File: src/rtl/beam_trig_scaler.sv
// -----------------------------------------------------------------------------
// beam_trig_scaler
//
// Per-beam trigger rate scaler. Counts the trigger bits of every beam over a
// fixed gate of PERIOD enabled clocks. At the end of each gate it snapshots all
// counts into a holding bank. It then streams the bank out as one 32-bit word
// per beam, framed with m_tlast on the final beam.
//
// Parameters
//   NBEAMS     number of beams (1..16384)
//   CNT_WIDTH  per-beam counter width (1..16), saturating
//   PERIOD     gate length in clocks (>= NBEAMS+2)
//
// Ports
//   aclk          clock, rising edge
//   arst          asynchronous active-high reset
//   trig_i        per-beam trigger bits, bit b is beam b
//   enable_i      gate enable; when low the timer and counters are held at 0
//   m_tdata       {sat, drop, beam index[13:0], count[15:0]}
//   m_tvalid      output word valid
//   m_tready      downstream ready
//   m_tlast       final beam word of a frame
//   drop_count_o  saturating count of snapshots dropped because readout was busy
// -----------------------------------------------------------------------------
module beam_trig_scaler #(
    parameter int NBEAMS    = 2,
    parameter int CNT_WIDTH = 16,
    parameter int PERIOD    = 1000
) (
    input  logic              aclk,
    input  logic              arst,
    input  logic [NBEAMS-1:0] trig_i,
    input  logic              enable_i,
    output logic [31:0]       m_tdata,
    output logic              m_tvalid,
    input  logic              m_tready,
    output logic              m_tlast,
    output logic [7:0]        drop_count_o
);

    localparam int TW = (PERIOD > 1) ? $clog2(PERIOD) : 1;
    localparam int IW = (NBEAMS > 1) ? $clog2(NBEAMS) : 1;

    localparam logic [TW-1:0]        TIMER_LAST = TW'(PERIOD - 1);
    localparam logic [IW-1:0]        IDX_LAST   = IW'(NBEAMS - 1);
    localparam logic [CNT_WIDTH-1:0] CNT_MAX    = {CNT_WIDTH{1'b1}};

    localparam logic [0:0] ST_IDLE = 1'b0;
    localparam logic [0:0] ST_SEND = 1'b1;

    // -------------------------------------------------------------------------
    // Gate timer
    // -------------------------------------------------------------------------
    logic [TW-1:0] timer_q;
    logic [TW-1:0] timer_d;
    logic          tick;

    assign tick = enable_i && (timer_q == TIMER_LAST);

    always_comb begin
        timer_d = timer_q;
        if (!enable_i) begin
            timer_d = '0;
        end else if (timer_q == TIMER_LAST) begin
            timer_d = '0;
        end else begin
            timer_d = timer_q + TW'(1);
        end
    end

    always_ff @(posedge aclk or posedge arst) begin
        if (arst) begin
            timer_q <= '0;
        end else begin
            timer_q <= timer_d;
        end
    end

    // -------------------------------------------------------------------------
    // Readout FSM state (declared early: the snapshot strobe depends on it)
    // -------------------------------------------------------------------------
    logic [0:0]    state_q;
    logic [0:0]    state_d;
    logic [IW-1:0] idx_q;
    logic [IW-1:0] idx_d;
    logic          pend_drop_q;
    logic          pend_drop_d;
    logic          hold_drop_q;
    logic          hold_drop_d;
    logic [7:0]    drop_cnt_q;
    logic [7:0]    drop_cnt_d;

    // A tick is only taken while idle; a tick landing on the cycle of the last
    // handshake still sees SEND and is therefore dropped.
    logic snap_take;
    assign snap_take = tick && (state_q == ST_IDLE);

    // -------------------------------------------------------------------------
    // Beam counters and holding bank
    // -------------------------------------------------------------------------
    logic [CNT_WIDTH-1:0] cnt_q    [NBEAMS];
    logic [CNT_WIDTH-1:0] cnt_inc  [NBEAMS];
    logic [NBEAMS-1:0]    sat_q;
    logic [NBEAMS-1:0]    sat_inc;

    logic [CNT_WIDTH-1:0] hold_cnt_q [NBEAMS];
    logic [NBEAMS-1:0]    hold_sat_q;

    generate
        for (genvar gi = 0; gi < NBEAMS; gi++) begin : g_beam
            // cnt_inc already contains this cycle's trigger, so the snapshot on
            // the tick cycle includes the trigger seen on that cycle.
            assign cnt_inc[gi] = (trig_i[gi] && (cnt_q[gi] != CNT_MAX))
                               ? cnt_q[gi] + CNT_WIDTH'(1)
                               : cnt_q[gi];
            assign sat_inc[gi] = sat_q[gi] | (cnt_inc[gi] == CNT_MAX);

            always_ff @(posedge aclk or posedge arst) begin
                if (arst) begin
                    cnt_q[gi] <= '0;
                    sat_q[gi] <= 1'b0;
                end else if (!enable_i || tick) begin
                    // Held at zero while disabled; restarted on every gate edge
                    // whether or not the snapshot was taken.
                    cnt_q[gi] <= '0;
                    sat_q[gi] <= 1'b0;
                end else begin
                    cnt_q[gi] <= cnt_inc[gi];
                    sat_q[gi] <= sat_inc[gi];
                end
            end

            // Holding bank needs no reset: it is only visible while in SEND,
            // and SEND is only entered after a snapshot has been written.
            always_ff @(posedge aclk) begin
                if (snap_take) begin
                    hold_cnt_q[gi] <= cnt_inc[gi];
                    hold_sat_q[gi] <= sat_inc[gi];
                end
            end
        end
    endgenerate

    // -------------------------------------------------------------------------
    // Readout mux
    // -------------------------------------------------------------------------
    logic [CNT_WIDTH-1:0] rd_cnt;
    logic                 rd_sat;

    generate
        if (NBEAMS == 1) begin : g_rd_single
            assign rd_cnt = hold_cnt_q[0];
            assign rd_sat = hold_sat_q[0];
        end else begin : g_rd_multi
            assign rd_cnt = hold_cnt_q[idx_q];
            assign rd_sat = hold_sat_q[idx_q];
        end
    endgenerate

    // -------------------------------------------------------------------------
    // FSM next state, drop tracking
    // -------------------------------------------------------------------------
    always_comb begin
        state_d     = state_q;
        idx_d       = idx_q;
        pend_drop_d = pend_drop_q;
        hold_drop_d = hold_drop_q;
        drop_cnt_d  = drop_cnt_q;

        case (state_q)
            ST_IDLE: begin
                idx_d = '0;
                if (tick) begin
                    state_d     = ST_SEND;
                    hold_drop_d = pend_drop_q;
                    pend_drop_d = 1'b0;
                end
            end
            ST_SEND: begin
                if (m_tready) begin
                    if (idx_q == IDX_LAST) begin
                        state_d = ST_IDLE;
                        idx_d   = '0;
                    end else begin
                        idx_d = idx_q + IW'(1);
                    end
                end
                if (tick) begin
                    pend_drop_d = 1'b1;
                    if (drop_cnt_q != 8'hFF) begin
                        drop_cnt_d = drop_cnt_q + 8'd1;
                    end
                end
            end
            default: begin
                state_d = ST_IDLE;
                idx_d   = '0;
            end
        endcase
    end

    always_ff @(posedge aclk or posedge arst) begin
        if (arst) begin
            state_q     <= ST_IDLE;
            idx_q       <= '0;
            pend_drop_q <= 1'b0;
            hold_drop_q <= 1'b0;
            drop_cnt_q  <= 8'd0;
        end else begin
            state_q     <= state_d;
            idx_q       <= idx_d;
            pend_drop_q <= pend_drop_d;
            hold_drop_q <= hold_drop_d;
            drop_cnt_q  <= drop_cnt_d;
        end
    end

    // -------------------------------------------------------------------------
    // Outputs: all driven from registers, forced to zero outside SEND so the
    // reset values appear as soon as arst clears the state register.
    // -------------------------------------------------------------------------
    logic send_active;
    assign send_active = (state_q == ST_SEND);

    assign m_tvalid     = send_active;
    assign m_tlast      = send_active && (idx_q == IDX_LAST);
    assign m_tdata      = send_active
                        ? {rd_sat, hold_drop_q, 14'(idx_q), 16'(rd_cnt)}
                        : 32'd0;
    assign drop_count_o = drop_cnt_q;

endmodule

File: config.mk
export PLATFORM = asap7
export DESIGN_NAME = beam_trig_scaler
export DESIGN_NICKNAME = d
export VERILOG_FILES = /design/src/rtl/beam_trig_scaler.sv
export SDC_FILE = /design/constraint.sdc
export NUM_CORES = 1
export LEC_CHECK = 0
export ABC_AREA = 0
export BUFFER_PORTS_ARGS = -buffer_cell BUFx2_ASAP7_75t_R
export CAP_MARGIN = 10
export CORE_UTILIZATION = 60
export CORNER = TC
export CTS_CLUSTER_DIAMETER = 40
export DETAILED_ROUTE_END_ITERATION = 8
export GPL_ROUTABILITY_DRIVEN = 0
export PLACE_DENSITY = 0.88
export SYNTH_ARGS = -nofsm -noshare
export SYNTH_HDL_FRONTEND = slang
export SYNTH_SLANG_ARGS = --single-unit
File: constraint.sdc
# times in ps, capacitances in fF
create_clock -name aclk -period 474 [get_ports aclk]
set_input_delay 47.4 -clock aclk [delete_from_list [all_inputs] [get_ports aclk]]
set_output_delay 47.4 -clock aclk [all_outputs]
set_load 3 [all_outputs]
File: asap7_excerpts/config.mk
# From asap7/config.mk (excerpt)
# The design's config.mk overrides what is set with ?=.
export DONT_USE_CELLS          = *x1p*_ASAP7* *xp*_ASAP7*
export DONT_USE_CELLS          += SDF* ICG*
export MIN_ROUTING_LAYER       ?= M2
export MIN_CLK_ROUTING_LAYER   ?= M4
export MAX_ROUTING_LAYER       ?= M7
File: asap7_excerpts/tech.lef
# From asap7/lef/asap7_tech_1x_201209.lef (excerpt)
LAYER M2
  TYPE ROUTING ;
  DIRECTION HORIZONTAL ;
  WIDTH 0.018 ;
  PITCH 0.045 0.036 ;
END M2
LAYER M3
  TYPE ROUTING ;
  DIRECTION VERTICAL ;
  PITCH 0.036 ;
  WIDTH 0.018 ;
END M3
LAYER M4
  TYPE ROUTING ;
  DIRECTION HORIZONTAL ;
  PITCH 0.048 ;
  WIDTH 0.024 ;
END M4
LAYER M5
  TYPE ROUTING ;
  DIRECTION VERTICAL ;
  PITCH 0.048 ;
  WIDTH 0.024 ;
END M5
LAYER M6
  TYPE ROUTING ;
  DIRECTION HORIZONTAL ;
  PITCH 0.064 ;
  WIDTH 0.032 ;
END M6
LAYER M7
  TYPE ROUTING ;
  DIRECTION VERTICAL ;
  PITCH 0.064 ;
  WIDTH 0.032 ;
  TYPE ROUTING ;
  DIRECTION VERTICAL ;
END M7
# From asap7/lef/asap7sc7p5t_28_R_1x_220121a.lef (excerpt)
SITE asap7sc7p5t
  CLASS CORE ;
  SIZE 0.054 BY 0.270 ;
END asap7sc7p5t
File: asap7_excerpts/setRC.tcl
# From asap7/setRC.tcl (excerpt)
# kohm/um and fF/um, for estimates until the routed wires are extracted.
set_layer_rc -layer M2 -resistance 4.62311E-02 -capacitance 1.84542E-01
set_layer_rc -layer M3 -resistance 3.63251E-02 -capacitance 1.53955E-01
set_layer_rc -layer M4 -resistance 2.03083E-02 -capacitance 1.89434E-01
set_layer_rc -layer M5 -resistance 1.93005E-02 -capacitance 1.71593E-01
set_layer_rc -layer M6 -resistance 1.18619E-02 -capacitance 1.76146E-01
set_layer_rc -layer M7 -resistance 1.25311E-02 -capacitance 1.47030E-01
set_wire_rc -signal -resistance 3.23151E-02 -capacitance 1.73323E-01
set_wire_rc -clock -resistance 5.13971E-02 -capacitance 1.44549E-01
File: asap7_excerpts/cells.lib
/* Excerpt of the cell library that the flow read, with its values unchanged. Cells: for some kinds
   of gate, the type with the most total area after synthesis of the first run. Some cells of the
   worst setup path after synthesis of the first run are included. Delay tables are given for some
   arcs of that path. Of an arc's conditions, only those that set its delay on the path are kept.
   The other tables are samples, cut to their first index points. Units and nominal conditions, the
   same in each file, are given once. Everything else is left out. */
/* asap7/lib/NLDM/asap7sc7p5t_AO_RVT_TT_nldm_211120.lib.gz */
library (asap7sc7p5t_AO_RVT_TT_nldm_211120) {
  delay_model : table_lookup;
  capacitive_load_unit (1,ff);
  leakage_power_unit : "1pW";
  time_unit : "1ps";
  voltage_unit : "1V";
  nom_temperature : 25;
  nom_voltage : 0.7;
  operating_conditions (PVT_0P7V_25C) {
    process : 1;
    temperature : 25;
    voltage : 0.7;
  }
  cell (AO21x1_ASAP7_75t_R) {
    area : 0.08748;
    leakage_power () {
      value : 121.333;
    }
    pin (Y) {
      direction : output;
      function : "(A1 * A2) + (B)";
    }
    pin (A1) {
      direction : input;
      capacitance : 0.556025;
    }
    pin (A2) {
      direction : input;
      capacitance : 0.57002;
    }
    pin (B) {
      direction : input;
      capacitance : 0.570737;
    }
  }
}
/* asap7/lib/NLDM/asap7sc7p5t_SEQ_RVT_TT_nldm_220123.lib */
library (asap7sc7p5t_SEQ_RVT_TT_nldm_220123) {
  power_lut_template (passive_power_template_7x1) {
    variable_1 : input_transition_time;
  }
  cell (DFFASRHQNx1_ASAP7_75t_R) {
    area : 0.37908;
    leakage_power () {
      value : 288.555;
    }
    pin (QN) {
      direction : output;
      function : "IQN";
    }
    pin (CLK) {
      direction : input;
      capacitance : 0.462899;
      internal_power () {
        when : "(!D * !RESETN * !SETN * !QN)";
        rise_power (passive_power_template_7x1) {
          index_1 ("5, 10, 20");
          values ( \
            "0.267014, 0.264108, 0.259228" \
          );
        }
      }
    }
    pin (D) {
      direction : input;
      capacitance : 0.561679;
    }
    pin (RESETN) {
      direction : input;
      capacitance : 0.73979;
    }
    pin (SETN) {
      direction : input;
      capacitance : 1.07945;
    }
    ff (IQN,IQNN) {
      clear : "!SETN";
      clocked_on : "CLK";
      next_state : "!D";
      preset : "!RESETN";
    }
  }
}
/* asap7/lib/NLDM/asap7sc7p5t_SIMPLE_RVT_TT_nldm_211120.lib.gz */
library (asap7sc7p5t_SIMPLE_RVT_TT_nldm_211120) {
  lu_table_template (delay_template_7x7_x1) {
    variable_1 : input_net_transition;
    variable_2 : total_output_net_capacitance;
  }
  power_lut_template (power_template_7x7_x1) {
    variable_1 : input_transition_time;
    variable_2 : total_output_net_capacitance;
  }
  cell (AND2x2_ASAP7_75t_R) {
    area : 0.08748;
    leakage_power () {
      value : 149.786;
    }
    pin (Y) {
      direction : output;
      function : "(A * B)";
      internal_power () {
        related_pin : "B";
        rise_power (power_template_7x7_x1) {
          index_1 ("5, 10, 20");
          index_2 ("1.44, 2.88, 5.76");
          values ( \
            "0.175097, 0.183024, 0.191141", \
            "0.171715, 0.179555, 0.187858", \
            "0.165623, 0.170173, 0.177414" \
          );
        }
      }
    }
    pin (A) {
      direction : input;
      capacitance : 0.483326;
    }
    pin (B) {
      direction : input;
      capacitance : 0.526322;
    }
  }
  cell (AND4x1_ASAP7_75t_R) {
    area : 0.10206;
    pin (Y) {
      direction : output;
      function : "(A * B * C * D)";
      timing () {
        related_pin : "C";
        timing_sense : positive_unate;
        timing_type : combinational;
        cell_rise (delay_template_7x7_x1) {
          index_1 ("5, 10, 20, 40, 80, 160, 320");
          index_2 ("0.72, 1.44, 2.88, 5.76, 11.52, 23.04, 46.08");
          values ( \
            "29.1227, 33.2844, 40.2622, 52.5366, 75.6765, 121.208, 212.035", \
            "30.149, 34.2981, 41.2794, 53.57, 76.6978, 122.235, 213.059", \
            "31.9729, 36.1195, 43.0939, 55.3747, 78.5189, 124.06, 214.892", \
            "35.315, 39.5005, 46.5106, 58.8373, 81.9957, 127.555, 218.387", \
            "40.4174, 44.717, 51.9098, 64.4859, 87.8195, 133.384, 224.23", \
            "48.2409, 52.7504, 60.1525, 72.8485, 96.2897, 142.225, 233.187", \
            "58.9637, 63.9087, 71.7475, 84.7409, 108.339, 154.215, 245.122" \
          );
        }
      }
    }
    pin (A) {
      direction : input;
      capacitance : 0.59462;
    }
    pin (B) {
      direction : input;
      capacitance : 0.552521;
    }
    pin (C) {
      direction : input;
      capacitance : 0.549304;
    }
    pin (D) {
      direction : input;
      capacitance : 0.567779;
    }
  }
  cell (OR4x1_ASAP7_75t_R) {
    area : 0.10206;
    pin (Y) {
      direction : output;
      function : "(A) + (B) + (C) + (D)";
      timing () {
        related_pin : "C";
        timing_sense : positive_unate;
        timing_type : combinational;
        cell_fall (delay_template_7x7_x1) {
          index_1 ("5, 10, 20, 40, 80, 160, 320");
          index_2 ("0.72, 1.44, 2.88, 5.76, 11.52, 23.04, 46.08");
          values ( \
            "35.9731, 40.037, 46.6531, 57.6871, 77.3839, 115.103, 189.812", \
            "37.0221, 41.0928, 47.6996, 58.7343, 78.4318, 116.153, 190.878", \
            "39.0437, 43.1296, 49.7185, 60.7637, 80.4681, 118.192, 192.902", \
            "42.902, 46.9748, 53.553, 64.5761, 84.3151, 121.999, 196.723", \
            "48.9047, 53.1594, 59.9944, 71.2785, 91.1183, 128.847, 203.599", \
            "57.799, 62.252, 69.3914, 80.9664, 101.113, 139.253, 214.079", \
            "72.4638, 77.395, 85.0351, 97.0847, 117.632, 155.857, 231.049" \
          );
        }
      }
    }
    pin (A) {
      direction : input;
      capacitance : 0.596175;
    }
    pin (B) {
      direction : input;
      capacitance : 0.551855;
    }
    pin (C) {
      direction : input;
      capacitance : 0.547777;
    }
    pin (D) {
      direction : input;
      capacitance : 0.567232;
    }
  }
  cell (XNOR2x2_ASAP7_75t_R) {
    area : 0.16038;
    leakage_power () {
      value : 236.537;
    }
    pin (Y) {
      direction : output;
      function : "(A * B) + (!A * !B)";
    }
    pin (A) {
      direction : input;
      capacitance : 0.972655;
    }
    pin (B) {
      direction : input;
      capacitance : 0.940348;
    }
  }
  cell (XOR2x2_ASAP7_75t_R) {
    area : 0.16038;
    pin (Y) {
      direction : output;
      function : "(A * !B) + (!A * B)";
      timing () {
        related_pin : "B";
        timing_sense : negative_unate;
        timing_type : combinational;
        when : "A";
        cell_rise (delay_template_7x7_x1) {
          index_1 ("5, 10, 20, 40, 80, 160, 320");
          index_2 ("1.44, 2.88, 5.76, 11.52, 23.04, 46.08, 92.16");
          values ( \
            "32.5345, 36.3248, 42.84, 54.7157, 77.7193, 123.356, 214.509", \
            "34.2749, 38.0655, 44.5554, 56.4433, 79.4343, 125.095, 216.234", \
            "37.7394, 41.5295, 48.0387, 59.902, 82.9035, 128.555, 219.702", \
            "43.6157, 47.4716, 53.9766, 65.8144, 88.7999, 134.452, 225.6", \
            "52.0016, 55.7896, 62.2897, 74.1808, 97.1982, 142.854, 233.986", \
            "63.9462, 67.7605, 74.2719, 86.1931, 109.219, 154.952, 246.014", \
            "81.2097, 85.0174, 91.5746, 103.507, 126.559, 172.199, 263.328" \
          );
        }
      }
    }
    pin (A) {
      direction : input;
      capacitance : 0.920837;
    }
    pin (B) {
      direction : input;
      capacitance : 0.972031;
    }
  }
}
Word level (Yosys, flattened, before mapping)
Memories as Yosys holds them, arrays and structs flattened.
Cells that the tools add are included.

operators by class
  add/subtract/negate cells = 5
  $mul = 0
  divide/modulo/power cells = 0
  order comparisons = 1
  eq/ne operators = 9
  shift-type cells = 0
  mux-type cells = 23
  bitwise gates (word level) = 3
  reductions and logical operators = 10

operators with widths
  cell                     count
  $mux W16                 4
  $add A16 B1 Y16 const B  2
  $eq A16 B16 Y1 const B   2
  $mux W32                 1
  $ne A16 B16 Y1 const B   2
  $mux W10                 2
  $mux W1                  13
  $add A10 B1 Y10 const B  1
  $eq A10 B10 Y1 const B   1
  $add A8 B1 Y8 const B    1
  $ne A8 B8 Y1 const B     1
  $ne A2 B2 Y1 const B     3
  $pmux W1 S2              3
  $logic_and A1 B1 Y1      5
  $reduce_and A2 Y1        2
  $reduce_and A3 Y1        1
  $lt A1 B2 Y1 const B     1
  $or A1 B1 Y1             2
  $add A1 B1 Y1 const B    1
  $logic_not A1 Y1         1
  $logic_or A1 B1 Y1       1
  $not A1 Y1               1

word-level totals
  register bits = 58
  latch bits = 0
  RAM bits = 32
  memory bits (read-only) = 0
  output and inout bits = 42
  word-level logic and storage cells = 64
  memories = 1

memory list
  name        depth  width  read ports  clocked after Yosys merged registers in  write ports  line  RTL
  hold_cnt_q  2      16     1           0                                        2            106   logic [CNT_WIDTH-1:0] hold_cnt_q [NBEAMS];

Depth between registers and ports, before layout
Gate-level depths: netlist of the first run.

  word-level depth = 6
  gate-level depth with buffers = 8
  gate-level depth less buffers = 7

Worst setup path after synthesis of the first run
No wires, ideal clock.

  path kind = register -> register
  start = register cnt_q[2] (netlist name)
  end = register hold_sat_q[1]
  data arrival time = 332.9 ps
  setup slack = 123.1 ps
  cell stages (with the launch flop) = 9
  clock period less this slack = 350.9 ps
  cells stage by stage = DFFASRHQNx1 > OR4x1 > OR2x2 > BUFx2 > OR4x1 > XOR2x2 > AND4x1 > AND4x1 > OA22x2

on the way
  word-level cells in the longest chain between the ends = 5

ends and longest elaborated chain
  element                                                  line  RTL
  start: declaration                                       101   logic [CNT_WIDTH-1:0] cnt_q [NBEAMS];
  start signal: indexed assignment                         128   cnt_q[gi] <= cnt_inc[gi];
  branches (longest 2 deep; another with $add A16 B1 Y16)  --
  $mux W16 *                                               114   ? cnt_q[gi] + CNT_WIDTH'(1)
  $eq A16 B16 Y1 *                                         116   assign sat_inc[gi] = sat_q[gi] | (cnt_inc[gi] == CNT_MAX);
  $or A1 B1 Y1 *                                           116
  end signal: indexed assignment                           138   hold_sat_q[gi] <= sat_inc[gi];
  end: declaration                                         107   logic [NBEAMS-1:0] hold_sat_q;

Every way passes the cells marked *.
A chain may end at the register's enable or synchronous reset.

Cells and area after synthesis of the first run, for the excerpt's cell types
instances and area
  library cell      count  area (µm²)
  DFFASRHQNx1       56     21.228
  AND2x2            58     5.074
  XNOR2x2           19     3.047
  AO21x1            33     2.887
  OR4x1             18     1.837
  XOR2x2            11     1.764
  AND4x1            4      0.408
  other types (26)  287    31.260
  total             486    67.505

Cell delays on the worst setup path before layout of the first run
No wires, ideal clock.

start of the path
  path kind = register -> register
  clock arrival at the launching flip-flop = 0.0 ps

arcs
  library cell  timing arc  edges         slew at the input (ps)  output load (fF)  arc delay (ps)  arrival at the output (ps)
  DFFASRHQNx1   CLK -> QN   rise -> fall  0.0                     2.60              63.7            63.7
  OR4x1         C -> Y      fall -> fall  36.1                    3.58              55.5            119.2
  OR2x2         B -> Y      fall -> fall  33.3                    0.53              29.1            148.3
  BUFx2         A -> Y      fall -> fall  8.8                     5.29              27.2            175.5
  OR4x1         A -> Y      fall -> fall  22.1                    0.96              36.9            212.4
  XOR2x2        B -> Y      fall -> rise  15.8                    1.65              36.8            249.2
  AND4x1        A -> Y      rise -> rise  13.7                    0.55              27.5            276.7
  AND4x1        C -> Y      rise -> rise  13.2                    1.08              32.8            309.6
  OA22x2        B1 -> Y     rise -> rise  17.9                    0.56              23.3            332.9

at the end point
  data arrival time = 332.9 ps
  data required time = 456.0 ps
  setup slack = 123.1 ps

==> results of run 1 <==
-- worst max path at each step --
stage,from,endpoint,slack [ps],cells past startpoint
after floorplan,cnt_q[2],hold_sat_q[1],123,8
after CTS,timer_q[0],hold_cnt_q[0][4],84,7
after global routing,timer_q[0],hold_cnt_q[0][1],67,7
after detailed placement,timer_q[0],hold_cnt_q[0][1],91,7
final,timer_q[0],hold_cnt_q[0][2],82,7
after global placement,timer_q[0],hold_cnt_q[0][2],100,7
-- metal layers --
layer / routed length (um) / vias to the layer above / track usage
M1: - / 1686 / -
M5: 21 / 0 / 0.02137
M6: 0 / 0 / 0
M3: 580 / 283 / 0.1771
M4: 126 / 30 / 0.02835
M7: 0 / - / 0
M2: 433 / 2411 / 0.2145
-- stage by stage --
stage               total power, mW  hold slack [ps]  cells
global route                 0.3673            3.812    649
global placement             0.2149            58.26    632
detailed placement           0.2153            58.22    632
finish                       0.3585            8.534    649
CTS                          0.3585            7.436    649
floorplan                    0.2101            49.03    553
-- power by group through the flow --
| stage | registers (mW) | clock network (mW) | logic [mW] |
|---|---|---|---|
| detailed placement | 0.180 | 0 | 0.0351 |
| global route | 0.173 | 0.157 | 0.0374 |
| finish | 0.173 | 0.150 | 0.0355 |
| global placement | 0.180 | 0 | 0.0348 |
| floorplan | 0.179 | 0 | 0.0307 |
| CTS | 0.173 | 0.150 | 0.0354 |
-- kinds of logic (layout without fill, tap and decap cells) --
kind of cell / after synthesis / count (layout) / share of synthesized area
AO/OA/AOI/OAI: 77 / 77 / 0.1184
XOR/XNOR: 30 / 30 / 0.07127
buffers and inverters: 84 / 104 / 0.07041
flip-flops: 90 / 90 / 0.4613
other: 2 / 69 / 0.001296
AND/OR/NAND/NOR: 203 / 203 / 0.2773
-- Yosys cell counts (all sizes together), types with 5 or more instances --
master and instances:
XNOR2 19, OAI21 5, OR4 22, NOR2 32, OR3 22, AND3 18
OA211 18, INV 50, OA21 12, XOR2 11, OR2 7, BUF 34
DFFHQN 34, NAND2 29, AOI21 6, DFFASRHQN 56, AND2 58, OR5 5
AO21 33, AND4 5
-- layout make-up --
cell class,count,area share
inverter,50,0.02931
tie,69,0.04018
timing repair buffer,38,0.03746
clock buffer,11,0.02038
clock inverter,5,0.008929
tap,76,0.02950
sequential,90,0.4146
multi-input combinational,310,0.4196
-- cell usage in the layout (no fill, tap or decap), drive strengths merged --
master / n
AND2: 58
DFFASRHQN: 56
TIEHI: 56
INV: 54
BUF: 49
DFFHQN: 34
AO21: 33
NOR2: 32
NAND2: 29
OR3: 22
OR4: 22
XNOR2: 19
AND3: 18
OA211: 18
TIELO: 13
OA21: 12
XOR2: 11
OR2: 7
AOI21: 6
OR5: 5
OAI21: 5
AND4: 5
NOR3: 2
AND5: 2
AOI211: 2
NAND3: 1
OA22: 1
CKINVDC: 1
-- flip-flops by register name (all words and copies together), names as in the netlist --
signal / flops
drop_count_o: 8
sat_q: 2
pend_drop_q: 1
hold_cnt_q: 32
idx_q: 1
hold_drop_q: 1
m_tvalid: 1
timer_q: 10
cnt_q: 32
hold_sat_q: 2
-- critical path: cells and delay by family (launching register included) --
kind	cells	cell delay [ps]
AOI/OAI and AO/OA	1	24
and+or+nand+nor	5	224
buffers and inverters	1	57
DFF	1	81
==> summary.md, run 1 <==
| Metric | Value |
|---|---|
| Final instance area | 75.12 um2 |
| Clk pwr share | 0.419 |
| Reg power frac | 0.482 |
| Post-CTS Hold Fix Bufs | 1 |
| Core Footprint | between 100 and 150 um2 |
| Max FO, Critical Path | 28 |
| Leading post-synthesis cells by cell area | DFFASRHQNx1, DFFHQNx1, AND2x2, XNOR2x2, AO21x1 |
| Status | completed |
| Synth Instances | slightly below 500 |
| Worst Hold Launch | enable_i |
| Worst-margin pin slew | between 200 and 300 ps |
| Die width | ~13 um |
| Post-synthesis register bit count | 90 |
| CTS Sinks | 90 |
| Cts bufs inserted | 9 |
| Max-slew violations | 0 |
| Final critical-path required period | roughly 390 ps |
| Slew headroom | 0.2120 |
| N_diodes | 0 |
| Critical Path Slowest Stage Cell | DFFASRHQNx1 |
| RSZ-0062 raised after global routing | false |
| Required @ worst endpoint | about 550 ps |
| Top_reg_cell synth | DFFASRHQNx1 |
| I/O pins | between 40 and 50 |
| Sequential fraction of the synthesis area | 0.4613 |
| Pwr Density | 4773 nW/um2 |
| Global route overflow | 0 |
| Cell mode on critical path | NOR2x1 |
| Synth warn | 1 |
| Final setup TNS | 0 ps |
| DP HPWL | approximately 850 um |
| Max-Cap Viols | 0 |
| Min-Delay Path Class | input port to flip-flop |
| Root Buffer | BUFx2 |
| DRT Wirelength | between 1 and 1.5 mm |
| Post-CTS resize count | 0 |
| Via count of the first global-routing pass | 4064 |
| R2R cell count | 7 |
| Htree depth | 3 |
| Die Y-Extent | between 10 and 15 um |
| Synth Cell Area | 67.51 um2 |
| DP Worst Slack | slightly above 90 ps |
| Fmax | ~2600 MHz |
| All-Layer GR Usage | 0.08990 |
| Largest net degree at the start of global routing | 57 |
| Post-route ant nets | 0 |
| Final Skew | between 7 and 8 ps |
| Leakage | between 60 and 70 nW |
| Vias per cell | ~6.8 |
| Fraction of registers with async set/reset | 0.6222 |
| Hold path depth | 3 |
| Final Hold Fails | 0 |
| Skew-Pair Late Insertion Delay | between 70 and 80 ps |
| Cell taking the most area after synthesis | DFFASRHQNx1 |
| Final setup viols | 0 |
| Synthesis-to-layout area growth | 11.28% |
| Mapped Avg Cell Area | 0.1389 um2 |
| Setup ws final | around 82 ps |
| Nets | ~570 |
| Final core utilization | 0.6953 |
| Layout cell share with drive strength beyond 1 | 0.3281 |
| Worst r2r dst | hold_cnt_q[0][2] |
| Setup crit start kind | flip-flop |
| Worst R2R Start | timer_q[0] |
| Multi-input logic area | between 30 and 40 um2 |
| Worst Path Arrival | approximately 460 ps |
| Initial Util | 0.6248 |
| PortBufs | 34 |
| Yosys cell types | 33 |
| Clk buf depth | 2 |
| Final Cycle Share | 0.8263 |
| Drt first-iter violations | roughly 100 |
| Clock transition at path regs | roughly 45 ps |
| Worst R2R Setup Slack | 82 ps |
| Drt pass-1 iters | 4 |
| WS Path Type | flip-flop to flip-flop |
| Area share of the leading cell type in the synthesized netlist | 0.3145 |
| Switching part of the total | 0.3036 |
| Combinational share of power | 0.099 |
| Sw Pwr | about 0.11 mW |
| Fillers | ~530 |
| DP Area | between 70 and 80 um2 |
| First-pass GRT wire length | 1.905 mm |
| Flip-flop and latch area | around 31 um2 |
| Vias | approximately 4400 |
| WHS Endpoint | timer_q[4] |
| DR DRC count | 0 |
| Die Area | approximately 160 um2 |
| Site Rows | 38 |
| Worst setup EP type | flip-flop |
| Setup bufs post-CTS | 0 |
| Avg WL per Cell | between 1.5 and 2 um |
| P_int | 0.2496 mW |
| CTS tree | done |
| CP max stage delay | roughly 81 ps |
| Peak supply drop | approximately 2.4 mV |
| Critical-path cell list | OR3x1 -> OR5x1 -> NOR2x1 -> AND2x2 -> BUFx3 -> NOR2x1 -> AO21x1 |
Power figures use the tool's default switching activity.
==> inputs of run 2 (changes only) <==
--- a/config.mk
+++ b/config.mk
@@ -5,15 +5,15 @@
 export SDC_FILE = /design/constraint.sdc
 export NUM_CORES = 1
 export LEC_CHECK = 0
-export ABC_AREA = 0
+export ABC_AREA = 1
 export BUFFER_PORTS_ARGS = -buffer_cell BUFx2_ASAP7_75t_R
 export CAP_MARGIN = 10
-export CORE_UTILIZATION = 60
+export CORE_UTILIZATION = 55
 export CORNER = TC
 export CTS_CLUSTER_DIAMETER = 40
 export DETAILED_ROUTE_END_ITERATION = 8
 export GPL_ROUTABILITY_DRIVEN = 0
-export PLACE_DENSITY = 0.88
+export PLACE_DENSITY = 0.85
 export SYNTH_ARGS = -nofsm -noshare
 export SYNTH_HDL_FRONTEND = slang
 export SYNTH_SLANG_ARGS = --single-unit
==> constraint.sdc (replaced) <==
# times in ps, capacitances in fF
create_clock -name aclk -period 330 [get_ports aclk]
set_input_delay 33 -clock aclk [delete_from_list [all_inputs] [get_ports aclk]]
set_output_delay 33 -clock aclk [all_outputs]
set_load 3 [all_outputs]
==> run 2 against run 1 <==
Compared with the run above: sequential power up 41%; critical path depth up 5; synthesized cell count up 23%; global-route usage down 0.38 points; register-to-register slack worse by 69 ps; critical endpoint is now sat_q[0]; wire length up 12%; setup slack worse by 69 ps; clock power up 15%; sequential share of layout area down 6.3 points.
==> summary.md, run 2 <==
| Metric | Value |
|---|---|
| Peak supply drop | approximately 2.5 mV |
| Fraction of registers with async set/reset | 0.6222 |
| Die Area | about 190 um2 |
| First-pass GRT wire length | ~2.2 mm |
| Most frequent cells in the layout | NOR2x1, NAND2x1, INVx1 |
| Die width | ~14 um |
| Largest registers | cnt_q (32), hold_cnt_q (32), timer_q (10) |
| Worst Setup SP | cnt_q[21] |
| Worst-margin pin slew | 262.0 ps |
| Largest net degree at the start of global routing | between 50 and 60 |
| M2 Wirelength | 458 um |
| DP HPWL | around 1.0 mm |
| M4 routed WL | 84 um |
| Most common cell after layout, fill and taps aside | NOR2x1 |
| Fmax | 3159 MHz |
| Post-route ant nets | 0 |
| Die Y-Extent | 13.90 um |
| Sequential fraction of the synthesis area | 0.3996 |
| Worst setup EP type | flip-flop |
| Fillers | 685 |
| Global route overflow | 0 |
| Area share of the leading cell type in the synthesized netlist | 0.2724 |
| Skew-Pair Late Insertion Delay | 65 ps |
| Worst Path Arrival | between 300 and 400 ps |
| PortBufs | 34 |
| Min-Delay Path Class | input port to flip-flop |
| DRT Wirelength | roughly 1.3 mm |
| Leakage | around 72 nW |
| Nets | 725 |
| M3 Wirelength | 721 um |
| Top_reg_cell synth | DFFASRHQNx1 |
| Pwr Density | a little over 5000 nW/um2 |
| Post-synthesis register bit count | 90 |
| Synth Instances | 598 |
| Core Footprint | ~140 um2 |
| Critical Path Slowest Stage Cell | DFFASRHQNx1 |
| Cell taking the most area after synthesis | DFFASRHQNx1 |
| Synth Cell Area | 77.93 um2 |
| Total power | approximately 0.46 mW |
| Worst R2R Start | cnt_q[21] |
| Worst Hold Launch | m_tready |
| CTS tree | done |
| Most frequent cell after synthesis | NOR2x1 |
| Cell mode on critical path | NOR2x1 |
| Slew headroom | 0.1812 |
| Max FO, Critical Path | 4 |
| Avg WL per Cell | around 1.6 um |
| DR DRC count | 0 |
| Vias | around 5000 |
| Multi-input logic area | 40.66 um2 |
| Synthesis-to-layout area growth | 13.68% |
| CP max stage delay | about 72 ps |
| Max-Cap Viols | 0 |
| Crit path max-delay family | simple AND/OR/NAND/NOR gates |
| Root Buffer | BUFx4 |
| Final Skew | roughly 4.7 ps |
| Leading post-synthesis cells by cell area | DFFASRHQNx1, DFFHQNx1, NOR2x1, NAND2x1, OAI21x1 |
| Final critical-path required period | between 300 and 400 ps |
| Clk buf depth | 2 |
| Yosys cell types | 32 |
| Required @ worst endpoint | 376 ps |
| Vias per cell | approximately 6.3 |
| Initial Util | 0.5676 |
| Post-CTS resize count | 0 |
| Setup crit start kind | flip-flop |
| Max-slew violations | 0 |
| DP Area | 86.84 um2 |
| Cts bufs inserted | 9 |
| Layout cell share with drive strength beyond 1 | 0.2376 |
| All-Layer GR Usage | 0.08614 |
| Post-synth top cells | NOR2x1, NAND2x1, INVx1 |
| CTS Sinks | 90 |
| Clock transition at path regs | 27 ps |
| Status | completed |
| Final Hold Fails | 0 |
| Htree depth | 3 |
| Final setup viols | 0 |
| Synth warn | 1 |
| Site Rows | between 40 and 50 |
| Drt first-iter violations | around 100 |
| Buf/Inv on CP | 2 |
| Flip-flop and latch area | 31.14 um2 |
| Final Cycle Share | 0.9594 |
| N_diodes | 0 |
| Final core utilization | 0.6452 |
| WS Path Type | flip-flop to flip-flop |
| Critical-path cell list | BUFx3 -> NOR2x1 -> AND2x2 -> NAND2x1 -> INVx1 -> NAND2x1 -> NOR2x1 -> NOR3x1 -> NAND2x1 -> NOR2x1 -> AOI21x1 -> NOR2x1 |
| Final instance area | about 89 um2 |
| I/O pins | 48 |
| Drt pass-1 iters | 4 |
| Final setup TNS | 0 ps |
| Mapped Avg Cell Area | approximately 0.13 um2 |
| Via count of the first global-routing pass | 4829 |
## run 2: per-layer routing
metal / GRT usage / share of wire
M2: 0.1814 / 0.35
M3: 0.1908 / 0.55
M4: 0.02031 / 0.064
M5: 0.02504 / 0.031
M6: 0 / 0
M7: 0 / 0
## run 2: cell families (layout without fill, tap and decap cells)
group	count (synthesis)	after routing	synth area share
and+or+nand+nor	263	263	0.3182
other	2	69	0.001123
DFF	90	90	0.3996
xor gates and xnor gates	20	20	0.04116
buffers and inverters	108	167	0.07746
AOI/OAI and AO/OA	115	115	0.1624
## run 2: path summary, 6_finish.rpt
kind	slack, ps	endpoint	depth (start not counted)
max in group asynchronous	248	cnt_q[28]	2
max reg2reg	13	sat_q[0]	12
min	7	idx_q	4
min reg2reg	52	hold_cnt_q[1][6]	1
min in group asynchronous	24	timer_q[7]	2
max	13	sat_q[0]	12
## run 2: per-stage QoR
step                cells  setup WS [ps]  hold WS [ps]
floorplan             665          2.020         35.33
global placement      791          14.26         51.34
detailed placement    791          7.306         52.30
CTS                   809          2.841         4.834
global route          810        -0.3807         3.661
finish                810          13.40         6.661
## run 2: tightest hold or removal path, delay by kind of cell
kind	cells	cell delay, ps
compound gates	1	10
buf+inv	3	44
## run 2: what timing repair did
action	in CTS	in global routing
hold buffers	2	0
hold endpoints to repair	6	0
endpoints found under the setup margin	0	2
setup buffers	0	1
## run 2: final cells by class
| cell class | instances | area share |
|---|---|---|
| clock buffers | 14 | 0.01547 |
| repair buffers | 79 | 0.07406 |
| tie cells | 69 | 0.03407 |
| multi-input cells | 398 | 0.4590 |
| flip-flops and latches | 90 | 0.3515 |
| inverters | 72 | 0.03588 |
| well taps | 86 | 0.02831 |
| clock inverters | 2 | 0.001646 |
## run 2: power by group
group / switching, mW / total [mW] / leakage [nW] / internal (mW)
combinational: 0.0292 / 0.0413 / 54.8 / 0.0120
clock: 0.102 / 0.173 / 1.71 / 0.0714
sequential: 0.00295 / 0.244 / 15.5 / 0.241
total: 0.134 / 0.459 / 72.0 / 0.324
==> inputs of run 3 (changes only) <==
--- a/config.mk
+++ b/config.mk
@@ -8,12 +8,12 @@
 export ABC_AREA = 1
 export BUFFER_PORTS_ARGS = -buffer_cell BUFx2_ASAP7_75t_R
 export CAP_MARGIN = 10
-export CORE_UTILIZATION = 55
+export CORE_UTILIZATION = 45
 export CORNER = TC
 export CTS_CLUSTER_DIAMETER = 40
 export DETAILED_ROUTE_END_ITERATION = 8
 export GPL_ROUTABILITY_DRIVEN = 0
-export PLACE_DENSITY = 0.85
+export PLACE_DENSITY = 0.73
 export SYNTH_ARGS = -nofsm -noshare
 export SYNTH_HDL_FRONTEND = slang
 export SYNTH_SLANG_ARGS = --single-unit
==> run 3 against run 2 <==
Compared with the run above: flip-flop and latch count is the same; clock skew grew 0.25 ps; final cell count grew 0.99%; clock-buffer cell count shrank 1.
==> summary.md, run 3 (synthesized netlist as in run 2, its figures left out) <==
| Metric | Value |
|---|---|
| Most frequent cells in the layout | NOR2x1, NAND2x1, INVx1 |
| Htree depth | 3 |
| N_diodes | 0 |
| Slew headroom | 0.2012 |
| Skew-Pair Late Insertion Delay | between 60 and 70 ps |
| Setup crit start kind | flip-flop |
| Critical-path cell list | NOR2x2 -> NAND2x2 -> NOR2x2 -> AOI21x1 -> BUFx6f -> XOR2x2 -> NOR2x1 -> NAND2x1 -> NOR2x1 -> AOI21x1 -> NOR2x1 |
| Hold path depth | 4 |
| Crit path max-delay family | simple AND/OR/NAND/NOR gates |
| Worst-margin pin slew | 255.6 ps |
| Layout cell share with drive strength beyond 1 | 0.2368 |
| Final critical-path required period | 317.0 ps |
| First-pass GRT wire length | roughly 2.2 mm |
| DP Area | a little under 90 um2 |
| Drt pass-1 iters | 3 |
| DR DRC count | 0 |
| Core Footprint | between 150 and 200 um2 |
| M4 routed WL | slightly below 70 um |
| DP HPWL | ~1.0 mm |
| I/O pins | between 40 and 50 |
| Fmax | ~3200 MHz |
| Max-slew violations | 0 |
| CTS Sinks | 90 |
| Clk buf depth | 2 |
| Most common cell after layout, fill and taps aside | NOR2x1 |
| Initial Util | 0.4582 |
| Vias | about 5000 |
| Worst R2R Start | cnt_q[16] |
| Status | completed |
| All-Layer GR Usage | 0.07412 |
| Peak supply drop | 2.127 mV |
| Cell mode on critical path | NOR2x1 |
| Post-route ant nets | 0 |
| Drt first-iter violations | ~100 |
| Largest net degree at the start of global routing | 57 |
| Non-Filler Instances | 818 |
| CTS tree | done |
| Final Cycle Share | 0.9605 |
| Max-Cap Viols | 0 |
| Via count of the first global-routing pass | just under 5000 |
| M2 Wirelength | 491 um |
| Final setup viols | 0 |
| Nets | approximately 720 |
| WHS Endpoint | idx_q |
| Final Hold Fails | 0 |
| Die Y-Extent | between 15 and 20 um |
| RSZ-0062 raised after global routing | true |
| Cts bufs inserted | 9 |
| DRT Wirelength | about 1.3 mm |
| Worst r2r dst | sat_q[0] |
| Multi-input logic area | roughly 41 um2 |
| Flip-flop and latch area | slightly above 30 um2 |
| Site Rows | 48 |
| Worst R2R Setup Slack | 13 ps |
| Worst Path Arrival | roughly 360 ps |
| Root Buffer | BUFx4 |
| Max FO, Critical Path | 8 |
| Final instance area | between 80 and 90 um2 |
| Worst setup EP type | flip-flop |
| Largest registers | cnt_q (32), hold_cnt_q (32), timer_q (10) |
| Avg WL per Cell | between 1.5 and 2 um |
| Placed insts | ~800 |
| Die Area | 229.8 um2 |
| WHS | between 6 and 7 ps |
| Min-Delay Path Class | input port to flip-flop |
| Buf/Inv on CP | 1 |
| Fillers | a little under 900 |
| Total power | between 0.4 and 0.5 mW |
| R2R cell count | 11 |
| WS Path Type | flip-flop to flip-flop |
| Vias per cell | 6.131 |
| Die width | between 15 and 20 um |
| PortBufs | 34 |
| CP Depth | 11 |
| Global route overflow | 0 |
| Worst Hold Launch | m_tready |
| CP max stage delay | just over 70 ps |
| Clock transition at path regs | 26 ps |
| Synthesis-to-layout area growth | 14.20% |
| Critical Path Slowest Stage Cell | DFFASRHQNx1 |
| M3 Wirelength | slightly above 700 um |
| Leakage | between 70 and 80 nW |
| Pwr Density | 5410 nW/um2 |
| Final Skew | between 4 and 5 ps |
| Required @ worst endpoint | 378 ps |
==> run 3: cell types whose count changed in the layout (fill, tap and decap cells not counted), sizes merged <==
cell	previous run	this run
BUF	93	90
INV	74	75
==> run 3: per-layer routing <==
layer,share of wire,up-vias,track usage
M1,-,2030,-
M2,0.37,2743,0.1581
M3,0.54,191,0.1617
M4,0.052,51,0.01208
M5,0.032,0,0.02729
M6,0,0,0
M7,0,-,0
==> run 3: worst max-delay path by stage <==
stage | from | endpoint | slack, ps
after floorplan | cnt_q[29] | hold_sat_q[0] | 2
after global placement | cnt_q[17] | sat_q[0] | 11
after detailed placement | cnt_q[17] | sat_q[0] | 6
after CTS | cnt_q[17] | sat_q[0] | 4
after global routing | cnt_q[16] | sat_q[0] | -2
final | cnt_q[16] | sat_q[0] | 13
==> run 3: worst min-delay path, cell delays in order <==
cell and delay, ps:
BUFx2 15, BUFx2 17, INVx1 13, AOI21x1 10
==> run 3: final cells by class <==
cell class                 instances  area share
multi-input combinational        398      0.4569
sequential                        90      0.3499
timing repair buffer              77     0.07176
inverter                          72     0.03588
tie                               69     0.03391
tap                               96     0.03145
clock buffer                      13     0.01737
clock inverter                     3    0.002785
==> run 3: where the power goes <==
part	total, mW	switching (mW)	leakage (nW)	internal [mW]
logic	0.0408	0.0290	54.6	0.0117
clock network	0.197	0.108	2.21	0.0890
registers	0.244	0.00303	15.5	0.241
==> run 3: timing repair <==
action,in CTS,in global routing
setup buffers,0,5
hold buffers,2,0
endpoints found under the setup margin,0,7
gates resized for setup,0,1
hold endpoints to repair,6,0
==> run 3: stage by stage <==
stage / setup TNS (ps) / setup slack, ps / util
floorplan: 0 / 2.020 / -
CTS: 0 / 3.836 / 0.5207
finish: 0 / 13.04 / 0.5233
detailed placement: 0 / 6.215 / 0.5093
global route: -1.840 / -1.840 / 0.5233
global placement: 0 / 10.70 / 0.5093
